$ cat config.mk
export PLATFORM = asap7
export DESIGN_NAME = counter_ctrl
export DESIGN_NICKNAME = d
export VERILOG_FILES = /design/src/rtl/counter_ctrl.sv
export SDC_FILE = /design/constraint.sdc
export NUM_CORES = 1
export LEC_CHECK = 0
export BUFFER_PORTS_ARGS = -buffer_cell BUFx2_ASAP7_75t_R
export CORE_UTILIZATION = 40
export CORNER = TC
export DETAILED_ROUTE_END_ITERATION = 8
export PLACE_DENSITY = 0.65
export REMOVE_ABC_BUFFERS = 1
export SYNTH_ARGS = -nofsm -noshare
export SYNTH_HDL_FRONTEND = slang
export SYNTH_SLANG_ARGS = --single-unit
$ cat constraint.sdc
# times in ps, capacitances in fF
create_clock -name clk -period 670 [get_ports clk]
set_input_delay 67 -clock clk [delete_from_list [all_inputs] [get_ports clk]]
set_output_delay 67 -clock clk [all_outputs]
set_load 2 [all_outputs]
$ cat src/rtl/counter_ctrl.sv
// Command sequencer for the up/down counter: takes LOAD/CLEAR/UP n/DOWN n on a
// valid/ready port and drives the counter pins. Optional saturation: COUNTER_CTRL_SAT_EN.
module counter_ctrl #(
  parameter int WIDTH  = 8,
  parameter int STEP_W = 8
) (
  input  logic             clk,
  input  logic             reset,
  input  logic             cmd_valid,
  output logic             cmd_ready,
  input  logic [1:0]       cmd_op,
  input  logic [WIDTH-1:0] cmd_data,
  output logic [WIDTH-1:0] cnt_data_in,
  output logic             cnt_load,
  output logic             cnt_enable,
  output logic             cnt_up_down,
  input  logic [WIDTH-1:0] cnt_data_out,
  output logic             busy,
  output logic             done,
  output logic [WIDTH-1:0] result,
  output logic             sat
);

  typedef enum logic [1:0] {
    OP_LOAD  = 2'b00,
    OP_UP    = 2'b01,
    OP_DOWN  = 2'b10,
    OP_CLEAR = 2'b11
  } op_e;

  typedef enum logic [1:0] {
    S_IDLE,
    S_LOAD,
    S_RUN,
    S_DONE
  } state_e;

  state_e              state_q, state_d;
  op_e                 op_q;
  logic [WIDTH-1:0]    data_q;
  logic [STEP_W-1:0]   remaining_q, remaining_d;
  logic [WIDTH-1:0]    result_q;
  logic                accept;
  logic [STEP_W-1:0]   cmd_count;

  assign accept    = cmd_valid && cmd_ready;
  assign cmd_count = cmd_data[STEP_W-1:0];
  assign result    = result_q;

`ifdef COUNTER_CTRL_SAT_EN
  logic sat_q, sat_d;
  logic at_boundary;

  // Boundary is judged on the counter's registered output, so the enable that
  // would step past it is suppressed in the same cycle.
  assign at_boundary = (op_q == OP_UP) ? (&cnt_data_out) : (cnt_data_out == '0);
  assign sat         = done && sat_q;
`else
  assign sat = 1'b0;
`endif

  // NOTE: every output and next-state signal gets a default before the case, so
  // no path leaves a combinational variable unassigned and no latch is inferred.
  always_comb begin
    state_d     = state_q;
    remaining_d = remaining_q;
    cmd_ready   = 1'b0;
    busy        = 1'b1;
    done        = 1'b0;
    cnt_load    = 1'b0;
    cnt_enable  = 1'b0;
    cnt_up_down = 1'b0;
    cnt_data_in = '0;
`ifdef COUNTER_CTRL_SAT_EN
    sat_d       = sat_q;
`endif

    case (state_q)
      S_IDLE: begin
        cmd_ready = 1'b1;
        busy      = 1'b0;
`ifdef COUNTER_CTRL_SAT_EN
        sat_d     = 1'b0;
`endif
        if (cmd_valid) begin
          if (op_e'(cmd_op) == OP_LOAD || op_e'(cmd_op) == OP_CLEAR) begin
            state_d = S_LOAD;
          end else if (cmd_count == '0) begin
            state_d = S_DONE;
          end else begin
            state_d     = S_RUN;
            remaining_d = cmd_count;
          end
        end
      end

      S_LOAD: begin
        cnt_load    = 1'b1;
        cnt_data_in = (op_q == OP_CLEAR) ? '0 : data_q;
        state_d     = S_DONE;
      end

      S_RUN: begin
        cnt_up_down = (op_q == OP_UP);
`ifdef COUNTER_CTRL_SAT_EN
        if (at_boundary) begin
          sat_d       = 1'b1;
          remaining_d = '0;
          state_d     = S_DONE;
        end else begin
          cnt_enable  = 1'b1;
          remaining_d = remaining_q - 1'b1;
          if (remaining_q == STEP_W'(1)) state_d = S_DONE;
        end
`else
        cnt_enable  = 1'b1;
        remaining_d = remaining_q - 1'b1;
        if (remaining_q == STEP_W'(1)) state_d = S_DONE;
`endif
      end

      S_DONE: begin
        done    = 1'b1;
        state_d = S_IDLE;
      end

      default: begin
        state_d = S_IDLE;
      end
    endcase
  end

  // NOTE: state registers use non-blocking assignments so every flop samples
  // the pre-edge values regardless of statement order.
  always_ff @(posedge clk or negedge reset) begin
    if (!reset) begin
      state_q     <= S_IDLE;
      op_q        <= OP_LOAD;
      data_q      <= '0;
      remaining_q <= '0;
      result_q    <= '0;
    end else begin
      state_q     <= state_d;
      remaining_q <= remaining_d;
      if (accept) begin
        op_q   <= op_e'(cmd_op);
        data_q <= cmd_data;
      end
      if (state_q == S_DONE) result_q <= cnt_data_out;
    end
  end

`ifdef COUNTER_CTRL_SAT_EN
  always_ff @(posedge clk or negedge reset) begin
    if (!reset) sat_q <= 1'b0;
    else        sat_q <= sat_d;
  end
`endif

endmodule

## After elaboration in Yosys (flattened, before gate mapping)

Index checks and enable logic that the tools add are counted.
W data, S select, Z words.

- Bits in latches: 0
- Bits in read-only memories: 0
- Register bits: 28
- Output and inout port bits: 23
- Logic and storage cells: 42
- Memories kept: 0
- Bits in writable memories: 0

- Bitwise gates (word level): 0
- Equality and inequality tests: 11
- Reductions and logical operators: 8
- Div/mod/pow operators: 0
- Multiplexer cells: 17
- $add $sub $neg: 1
- Order comparisons: 0
- Shifts and indexed selects: 0
- $mul: 0

Operator list:

| kind | number |
|---|---|
| $mux W8 | 5 |
| $pmux W8 S2 | 1 |
| $eq A2 B2 Y1 const B | 4 |
| $eq A8 B1 Y1 const B | 1 |
| $logic_not A8 Y1 | 1 |
| $ne A2 B2 Y1 const B | 4 |
| $pmux W2 S4 | 1 |
| $sub A8 B1 Y8 const B | 1 |
| $mux W1 | 7 |
| $mux W2 | 3 |
| $eq A2 B1 Y1 const B | 2 |
| $logic_not A2 Y1 | 2 |
| $reduce_and A4 Y1 | 1 |
| $reduce_and A2 Y1 | 1 |
| $reduce_bool A2 Y1 | 1 |
| $logic_and A1 B1 Y1 | 1 |
| $logic_or A1 B1 Y1 | 1 |

## Longest topological paths before layout

Gate-level depths: netlist of run 1.

- Depth after elaboration: 5
- Mapped depth: 6

## Least setup slack after synthesis of run 1

OpenSTA, ideal clock, no wires.

- Path type: register to output
- Start: reg state_q[0]
- End: out cnt_data_in[0]
- Stages on the path, launching flop included: 7
- Data required time: 603.0 ps
- Arrival time: 209.5 ps
- Path slack: 393.5 ps
- Path through: DFFASRHQNx1 > BUFx6f > INVx1 > BUFx6f > AND2x4 > OAI21x1 > NOR2x1

- Word-level cells in the longest chain between the ends: 2

Ends and longest elaborated chain:

| item | line | RTL |
|---|---|---|
| start: declaration | 38 | `state_e state_q, state_d;` |
| start signal: assignment | 143 | `state_q <= state_d;` |
| $eq A2 B1 Y1 | 78 | `case (state_q)` |
| $mux W8 | 78 |  |
| end: declaration | 13 | `output logic [WIDTH-1:0] cnt_data_in,` |

No other way between the ends.

## Worst setup path in the final report of run 1

- Start: reg state_q[0]
- End: out cnt_data_in[4]

The elaborated chain is that of the path after synthesis.

==> flow_metrics.py, run 1 <==
metrics = {
    "hold_path": {
        "worst_hold_path_type": "in -> reg",
        "whs_path_depth": 2,
    },
    "grt": {
        "grt_usage_pct": 6.243,
        "grt-ovfl-total": 0,
        "grt_pass1_vias": 1589,
        "grt_max_degree": 29,
        "grt_pass1_wl_um": 730,
    },
    "floorplan": {
        "dieArea_um2": 92.08,
        "chipWidth_um": 9.596,
        "fp-row-count": 27,
        "core_um2": 55.11,
        "io_pins": 44,
        "die_y_um": 9.596,
        "start_util_pct": 41.88,
    },
    "clock_tree": {
        "clk_latency_ps": 51,
        "numCtsBuffers": 3,
        "cts_tree": "done",
        "clk_path_buf_depth": 2,
        "cts_resized": 0,
        "cts_sinks": 28,
        "cts_hold_buffers": 0,
        "clk_pin_slew_ps": 44,
        "cts-root-buf": "BUFx2",
        "htreeDepth": 1,
        "post-cts-setup-buffers": 0,
    },
    "synth": {
        "yosys_warnings": 1,
        "syn_inst": 160,
        "syn_area_um2": 23.08,
        "seq_area_frac_synth_pct": 45.99,
        "syn_area_per_cell_um2": 0.1443,
        "yosys.cell_types.count": 33,
        "synth_seq_cells": 28,
    },
    "routing": {
        "ant_nets": 0,
        "dr.first_iter.drc_count": 50,
        "routed_wirelength_um": 444,
        "first_pass_iters": 3,
        "wl_per_cell_um": 1.597,
        "drc": 0,
        "vias_per_cell": 5.968,
        "vias": 1659,
    },
    "critical_path": {
        "worstSetupPathType": "reg -> out",
        "cp-start-kind": "flop",
        "arrival_ps": 371,
        "rr_worst_depth": 4,
        "crit_fanout": 16,
        "worstPathRequired_ps": 603,
        "cp-end-kind": "output pin",
    },
    "final_layout": {
        "antenna_cells": 0,
        "area_growth_pct": 22.93,
        "regArea_um2": 10.61,
        "layout.nets": 247,
        "final_cells": 278,
        "fin_area_um2": 28.37,
        "drive_above_1_share_pct": 25.00,
        "multi_input_area_um2": 10.92,
        "fillCellCount": 313,
    },
    "sta": {
        "setup_tns_ps": 0,
        "max_freq_ghz": 2.283,
        "rsz0062_at_grt": "false",
        "maxSlewHeadroom_pct": 45.40,
        "finalCritPeriodShare_pct": 65.38,
        "fin_skew_ps": 4.591,
        "worst_pin_slew_ps": 174.7,
        "setup_viol": 0,
        "final_max_slew_viol_count": 0,
        "hold_violations": 0,
        "fin_crit_ps": 438.0,
    },
    "placement": {
        "gp_congestion": 0.5176,
        "place_area_um2": 28.15,
        "numPortBuffers": 42,
        "hpwl_um": 343.6,
        "dp_cells": 275,
    },
    "pwr": {
        "leakage_nw": 17.97,
        "cellPowerDensity_nw_per_um2": 8776,
        "ir_worst_vdd_mv": 1.565,
        "total_power_uw": 249.0,
    },
    "status": {
        "status": "finished, final reports clean",
    },
    "flow_run": {
        "maxCapViolCount": 0,
    },
}
[cell usage in the layout, fill, tap and decap left out, drive strengths merged, types with 4 or more instances in the layout]
cell type,count
OAI22,5
DFFASRHQN,28
AND3,5
AND4,8
AO21,24
OR4,4
NOR2,28
OR3,7
BUF,45
INV,16
TIEHI,28
[layer usage]
layer	up-vias	wire, um	global-route usage (%)	part of all wire (%)
M1	659	-	-	-
M2	868	177	14.45	40
M3	96	197	11.83	44
M4	36	37	1.597	8.3
M5	0	31	2.811	7.0
M6	0	0	0	0
M7	-	0	0	0
[final timing paths]
check / start / end / slack [ps]
max in group asynchronous: reset / data_q[0] / 612
min: cnt_data_out[3] / result[3] / 27
max: state_q[0] / cnt_data_in[4] / 232
max reg2reg: state_q[0] / remaining_q[7] / 345
min reg2reg: remaining_q[5] / remaining_q[5] / 61
min in group asynchronous: reset / remaining_q[4] / 28
[cell families after synthesis]
kind of cell    share of synthesized area, %
simple gates                           25.90
compound gates                         20.72
flops                                  45.99
buf+inv                                6.317
other cells                           0.3790
xor+xnor                              0.6949
[layout make-up]
class	instances	area share (%)
clock buffer	3	0.7708
timing repair buffer	42	10.79
tap	54	5.550
multi-input combinational	106	38.49
inverter	16	2.518
tie	29	4.471
sequential	28	37.41
[registers in the layout (all words and copies together), names as in the netlist]
| signal | flops |
|---|---|
| data_q | 8 |
| op_q | 2 |
| remaining_q | 8 |
| result | 8 |
| state_q | 2 |
[Yosys cell counts (all sizes together)]
cell type  count  share of area (%)
OAI21          3                1.5
OA211          1               0.51
TIELO          1               0.19
OR5            1               0.51
BUF            8                3.2
NOR2          28                 11
OA22           1               0.63
OAI22          5                3.2
OR4            4                1.8
AO211          1                1.0
OR3            7                2.7
DFFASRHQN     28                 46
INV           16                3.1
XOR2           1               0.69
AOI211         2                1.5
AO32           1               0.51
NAND2          2                1.0
TIEHI          1               0.19
AND5           3                1.5
NOR3           1               0.69
AOI22          2                1.3
AND3           5                1.9
AOI21          3                1.5
AND4           8                3.5
AO21          24                9.1
AND2           3                1.4
[where the power goes]
group | switching, mW | leakage [nW] | internal (mW) | total (mW)
Clock | 0.0139 | 0.205 | 0.00472 | 0.0186
Combinational | 0.0592 | 13.0 | 0.0637 | 0.123
Sequential | 0.0266 | 4.79 | 0.0809 | 0.108
Total | 0.0997 | 18.0 | 0.149 | 0.249
[critical path: stages, from the launching register on]
cell,delay [ps]
DFFASRHQNx1,121
INVx1,80
AND2x4,37
OAI21x1,35
NOR2x1,18
BUFx2,24
[metrics by stage]
stage	setup slack [ps]	util [%]	hold WS, ps
after global placement	300.7	51.08	62.92
after floorplan	330.4	-	45.84
after detailed placement	297.5	51.08	63.73
after CTS	231.9	51.48	26.21
after global routing	215.9	51.48	26.46
final	232.0	51.48	27.10
Power figures use the tool's default switching activity.
==> run 2: changes to the inputs <==
--- a/config.mk
+++ b/config.mk
@@ -9,7 +9,7 @@
 export CORE_UTILIZATION = 40
 export CORNER = TC
 export DETAILED_ROUTE_END_ITERATION = 8
-export PLACE_DENSITY = 0.65
+export PLACE_DENSITY = 0.67
 export REMOVE_ABC_BUFFERS = 1
 export SYNTH_ARGS = -nofsm -noshare
 export SYNTH_HDL_FRONTEND = slang
==> constraint.sdc (replaced) <==
# times in ps, capacitances in fF
create_clock -name clk -period 370 [get_ports clk]
set_input_delay 37 -clock clk [delete_from_list [all_inputs] [get_ports clk]]
set_output_delay 37 -clock clk [all_outputs]
set_load 2 [all_outputs]
==> flow_metrics.py, run 2 (same netlist as run 1, synthesis figures left out) <==
metrics = {
    "status": {
        "status": "finished, final reports clean",
    },
    "sta": {
        "setup_viol": 0,
        "fin_skew_ps": 5.209,
        "maxSlewHeadroom_pct": 46.73,
        "worst_slack_ps": 28.03,
        "final_max_slew_viol_count": 0,
        "rsz0062_at_grt": "false",
        "worst_pin_slew_ps": 170.5,
        "fin_crit_ps": 342.0,
        "whs_ps": 4.238,
        "max_freq_ghz": 2.924,
        "finalCritPeriodShare_pct": 92.42,
        "hold_violations": 0,
        "setup_tns_ps": 0,
    },
    "critical_path": {
        "arrival_ps": 305,
        "cp-end-kind": "output pin",
        "crit_fanout": 9,
        "cp-start-kind": "flop",
        "r2r_slack_ps": 79,
        "worstPathRequired_ps": 333,
        "rr_startpoint": "state_q[1]",
        "rr_endpoint": "data_q[3]",
        "worstSetupPathType": "reg -> out",
        "startpoint": "state_q[1]",
        "endpoint": "cnt_up_down",
        "rr_worst_depth": 4,
    },
    "floorplan": {
        "io_pins": 44,
        "fp-row-count": 27,
        "chipWidth_um": 9.596,
        "die_y_um": 9.596,
        "start_util_pct": 41.88,
        "dieArea_um2": 92.08,
        "core_um2": 55.11,
    },
    "final_layout": {
        "drive_above_1_share_pct": 31.15,
        "antenna_cells": 0,
        "fin_area_um2": 29.87,
        "layout_common_cells": "62 x BUFx2, 28 x DFFASRHQNx1, 28 x TIEHIx1, 27 x NOR2x1, 24 x AO21x1",
        "regArea_um2": 10.61,
        "area_growth_pct": 29.44,
        "final_cells": 298,
        "layout.nets": 267,
        "utilization_pct": 54.21,
        "multi_input_area_um2": 10.92,
        "fillCellCount": 310,
        "final_common_cell": "BUFx2",
    },
    "routing": {
        "routed_wirelength_um": 457,
        "vias": 1752,
        "dr.first_iter.drc_count": 42,
        "first_pass_iters": 3,
        "wl_per_cell_um": 1.534,
        "vias_per_cell": 5.879,
        "m4_length_um": 37,
        "m2_length_um": 175,
        "wl_m3_um": 220,
        "drc": 0,
        "ant_nets": 0,
    },
    "pwr": {
        "ir_worst_vdd_mv": 2.944,
        "cellPowerDensity_nw_per_um2": 15310,
        "power.internal_uw": 274.8,
        "switching_share_pct": 39.93,
        "leakage_nw": 19.66,
        "total_power_uw": 457.4,
        "p_switching_uw": 182.7,
        "p_seq_share_pct": 41.9,
        "combPwrFrac_pct": 50.8,
        "clkPwrFrac_pct": 7.3,
    },
    "placement": {
        "post-place-ws_ps": 86.88,
        "place_area_um2": 28.42,
        "gp_congestion": 0.5142,
        "dp_cells": 278,
        "hpwl_um": 343,
        "numPortBuffers": 42,
    },
    "flow_run": {
        "maxCapViolCount": 0,
    },
    "clock_tree": {
        "clk_path_buf_depth": 2,
        "cts_resized": 0,
        "cts-root-buf": "BUFx2",
        "cts_tree": "done",
        "cts_sinks": 28,
        "htreeDepth": 1,
        "post-cts-setup-buffers": 0,
        "numCtsBuffers": 3,
        "clk_latency_ps": 51,
        "clk_pin_slew_ps": 45,
    },
    "grt": {
        "grt_usage_pct": 6.164,
        "grt_pass1_vias": 1597,
        "grt_max_degree": 29,
        "grt-ovfl-total": 0,
        "grt_pass1_wl_um": 714,
    },
    "hold_path": {
        "whs_path_depth": 2,
        "worst_hold_path_type": "in -> reg",
    },
}
## run 2: worst max-delay path: stages, from the launching register on
cell and delay [ps]:
DFFASRHQNx1 95, INVx1 39, NAND2x1 51, INVx2 25, AND3x1 23, BUFx2 21
## run 2: final cells by class
cell class | instances | area share [%]
tie | 29 | 4.246
multi-input combinational | 106 | 36.55
clock buffer | 3 | 0.7321
sequential | 28 | 35.53
tap | 54 | 5.271
timing repair buffer | 62 | 15.28
inverter | 16 | 2.391
## run 2: power groups by stage
stage	sequential (mW)	combinational (mW)	clock (mW)
global route	0.195	0.244	0.0370
finish	0.192	0.232	0.0334
floorplan	0.193	0.182	0
global placement	0.195	0.227	0
detailed placement	0.195	0.229	0
CTS	0.191	0.231	0.0347
## run 2: how the worst min path moves through the flow
stage                                from         to  slack, ps
after global placement    cnt_data_out[6]  result[6]         62
final                         cmd_data[5]  data_q[5]          4
after CTS                     cmd_data[6]  data_q[6]        0.5
after detailed placement  cnt_data_out[6]  result[6]         62
after floorplan                     reset  data_q[0]         16
after global routing          cmd_data[5]  data_q[5]        0.6
## run 2: what timing repair did
item / CTS / global route
hold buffers: 11 / 6
endpoints found under the setup margin: 0 / 0
endpoints found under the hold margin: 23 / 7
## run 2: routing by layer
metal | share of wire [%] | up-vias | global-route usage (%)
M1 | - | 699 | -
M2 | 38 | 921 | 13.75
M3 | 48 | 96 | 12.43
M4 | 8.1 | 34 | 1.597
M5 | 5.0 | 2 | 2.334
M6 | 0 | 0 | 0
M7 | 0 | - | 0
==> run 3: changes to the inputs <==
--- a/config.mk
+++ b/config.mk
@@ -6,6 +6,7 @@
 export NUM_CORES = 1
 export LEC_CHECK = 0
 export BUFFER_PORTS_ARGS = -buffer_cell BUFx2_ASAP7_75t_R
+export CORE_MARGIN = 1.2
 export CORE_UTILIZATION = 40
 export CORNER = TC
 export DETAILED_ROUTE_END_ITERATION = 8
==> flow_metrics.py, run 3 (same netlist as run 1, synthesis figures left out) <==
metrics = {
    "placement": {
        "hpwl_um": 353.3,
        "post-place-ws_ps": 107.5,
        "gp_congestion": 0.5217,
        "numPortBuffers": 42,
    },
    "critical_path": {
        "worstPathRequired_ps": 333,
        "cp-end-kind": "output pin",
        "crit_slowest_cell": "DFFASRHQNx1",
        "r2r_slack_ps": 105,
        "crit_fanout": 13,
        "cp-start-kind": "flop",
        "startpoint": "state_q[0]",
        "crit_path_max_incr_delay_ps": 85,
        "arrival_ps": 291,
        "rr_startpoint": "state_q[1]",
        "crit_chain": "BUFx3 -> NAND2x1 -> INVx2 -> AND3x1 -> BUFx2",
        "worstSetupPathType": "reg -> out",
    },
    "floorplan": {
        "die_y_um": 9.996,
        "start_util_pct": 42.18,
        "core_um2": 54.72,
        "fp-row-count": 27,
        "dieArea_um2": 99.92,
        "io_pins": 44,
        "chipWidth_um": 9.996,
    },
    "hold_path": {
        "worst_hold_path_type": "in -> reg",
        "worstHoldStart": "cmd_data[5]",
    },
    "final_layout": {
        "layout.nets": 267,
        "final_common_cell": "BUFx2",
        "area_growth_pct": 29.75,
        "drive_above_1_share_pct": 31.43,
        "antenna_cells": 0,
        "layout_common_cells": "62 x BUFx2, 28 x DFFASRHQNx1, 28 x TIEHIx1, 27 x NOR2x1, 24 x AO21x1",
    },
    "clock_tree": {
        "numCtsBuffers": 3,
        "clk_path_buf_depth": 2,
        "clk_pin_slew_ps": 48,
        "cts_tree": "done",
        "clk_latency_ps": 52,
        "htreeDepth": 1,
        "cts_sinks": 28,
        "cts-root-buf": "BUFx2",
        "cts_resized": 0,
    },
    "pwr": {
        "clkPwrFrac_pct": 8.0,
        "p_switching_uw": 183.2,
        "combPwrFrac_pct": 50.8,
        "leakage_nw": 19.74,
        "p_seq_share_pct": 41.2,
        "power.internal_uw": 275.7,
        "ir_worst_vdd_mv": 3.160,
        "total_power_uw": 459.0,
        "switching_share_pct": 39.92,
        "cellPowerDensity_nw_per_um2": 15330,
    },
    "routing": {
        "first_pass_iters": 3,
        "wl_per_cell_um": 1.522,
        "ant_nets": 0,
        "drc": 0,
        "dr.first_iter.drc_count": 57,
        "vias_per_cell": 5.960,
        "vias": 1782,
        "routed_wirelength_um": 455,
    },
    "status": {
        "status": "finished, final reports clean",
    },
    "sta": {
        "max_freq_ghz": 3.048,
        "hold_violations": 0,
        "worst_pin_slew_ps": 167.9,
        "worst_slack_ps": 41.89,
        "fin_crit_ps": 328.1,
        "final_max_slew_viol_count": 0,
        "maxSlewHeadroom_pct": 47.53,
        "setup_viol": 0,
        "fin_skew_ps": 5.460,
        "finalCritPeriodShare_pct": 88.68,
        "setup_tns_ps": 0,
        "rsz0062_at_grt": "false",
    },
    "grt": {
        "grt_pass1_vias": 1603,
        "grt-ovfl-total": 0,
        "grt_max_degree": 29,
        "grt_usage_pct": 5.626,
        "grt_pass1_wl_um": 727,
    },
    "flow_run": {
        "maxCapViolCount": 0,
    },
}
run 3: changes by cell type in the layout (fill, tap and decap cells not counted):
cell | previous run | this run
INVx3 | 0 | 1
run 3: repair_timing:
item	4_1_cts	5_1_grt
endpoints found under the hold margin	41	5
hold buffers	14	3
setup buffers	0	0
endpoints found under the setup margin	0	0
run 3: critical path, delay by kind of cell (launching register included):
| kind | cells | cell delay, ps |
|---|---|---|
| AND/OR/NAND/NOR | 2 | 66 |
| buffers and inverters | 3 | 86 |
| flip-flops | 1 | 85 |
run 3: final cells by class:
class / instances / area (um^2)
Inverter: 16 / 0.7144
Tap cell: 54 / 1.575
Multi-Input combinational cell: 106 / 10.92
Clock inverter: 1 / 0.07290
Timing Repair Buffer: 62 / 4.564
Tie cell: 29 / 1.268
Sequential cell: 28 / 10.61
Fill cell: 327 / 24.77
Clock buffer: 3 / 0.2187
run 3: final timing paths:
| path | endpoint | cells past startpoint |
|---|---|---|
| min | data_q[5] | 2 |
| max in group asynchronous | state_q[0] | 2 |
| min in group asynchronous | result[3] | 2 |
| max | cnt_up_down | 5 |
| max reg2reg | data_q[2] | 4 |
| min reg2reg | remaining_q[5] | 1 |
run 3: power groups by stage:
stage | Combinational (mW) | Clock, mW | Sequential [mW]
6_report | 0.233 | 0.0368 | 0.189
5_1_grt | 0.246 | 0.0402 | 0.193
4_1_cts | 0.233 | 0.0375 | 0.189
3_5_place_dp | 0.230 | 0 | 0.192
3_3_place_gp | 0.230 | 0 | 0.193
2_1_floorplan | 0.182 | 0 | 0.193
run 3: per-stage QoR:
stage          util, %  area (um^2)  hold slack (ps)  cells
2_1_floorplan        -        23.52            15.84    179
3_3_place_gp     51.93        28.42            61.70    278
3_5_place_dp     51.93        28.42            61.83    278
4_1_cts          54.33        29.73           0.1050    296
5_1_grt          54.73        29.95           0.9090    299
6_report         54.73        29.95            1.456    299
run 3: metal layers:
layer	vias to the layer above	share of wire [%]	routed length [um]	track usage [%]
M1	700	-	-	-
M2	943	38	172	12.94
M3	101	48	220	10.61
M4	38	5.5	25	0.6944
M5	0	8.1	37	3.224
M6	0	0	0	0
M7	-	0	0	0
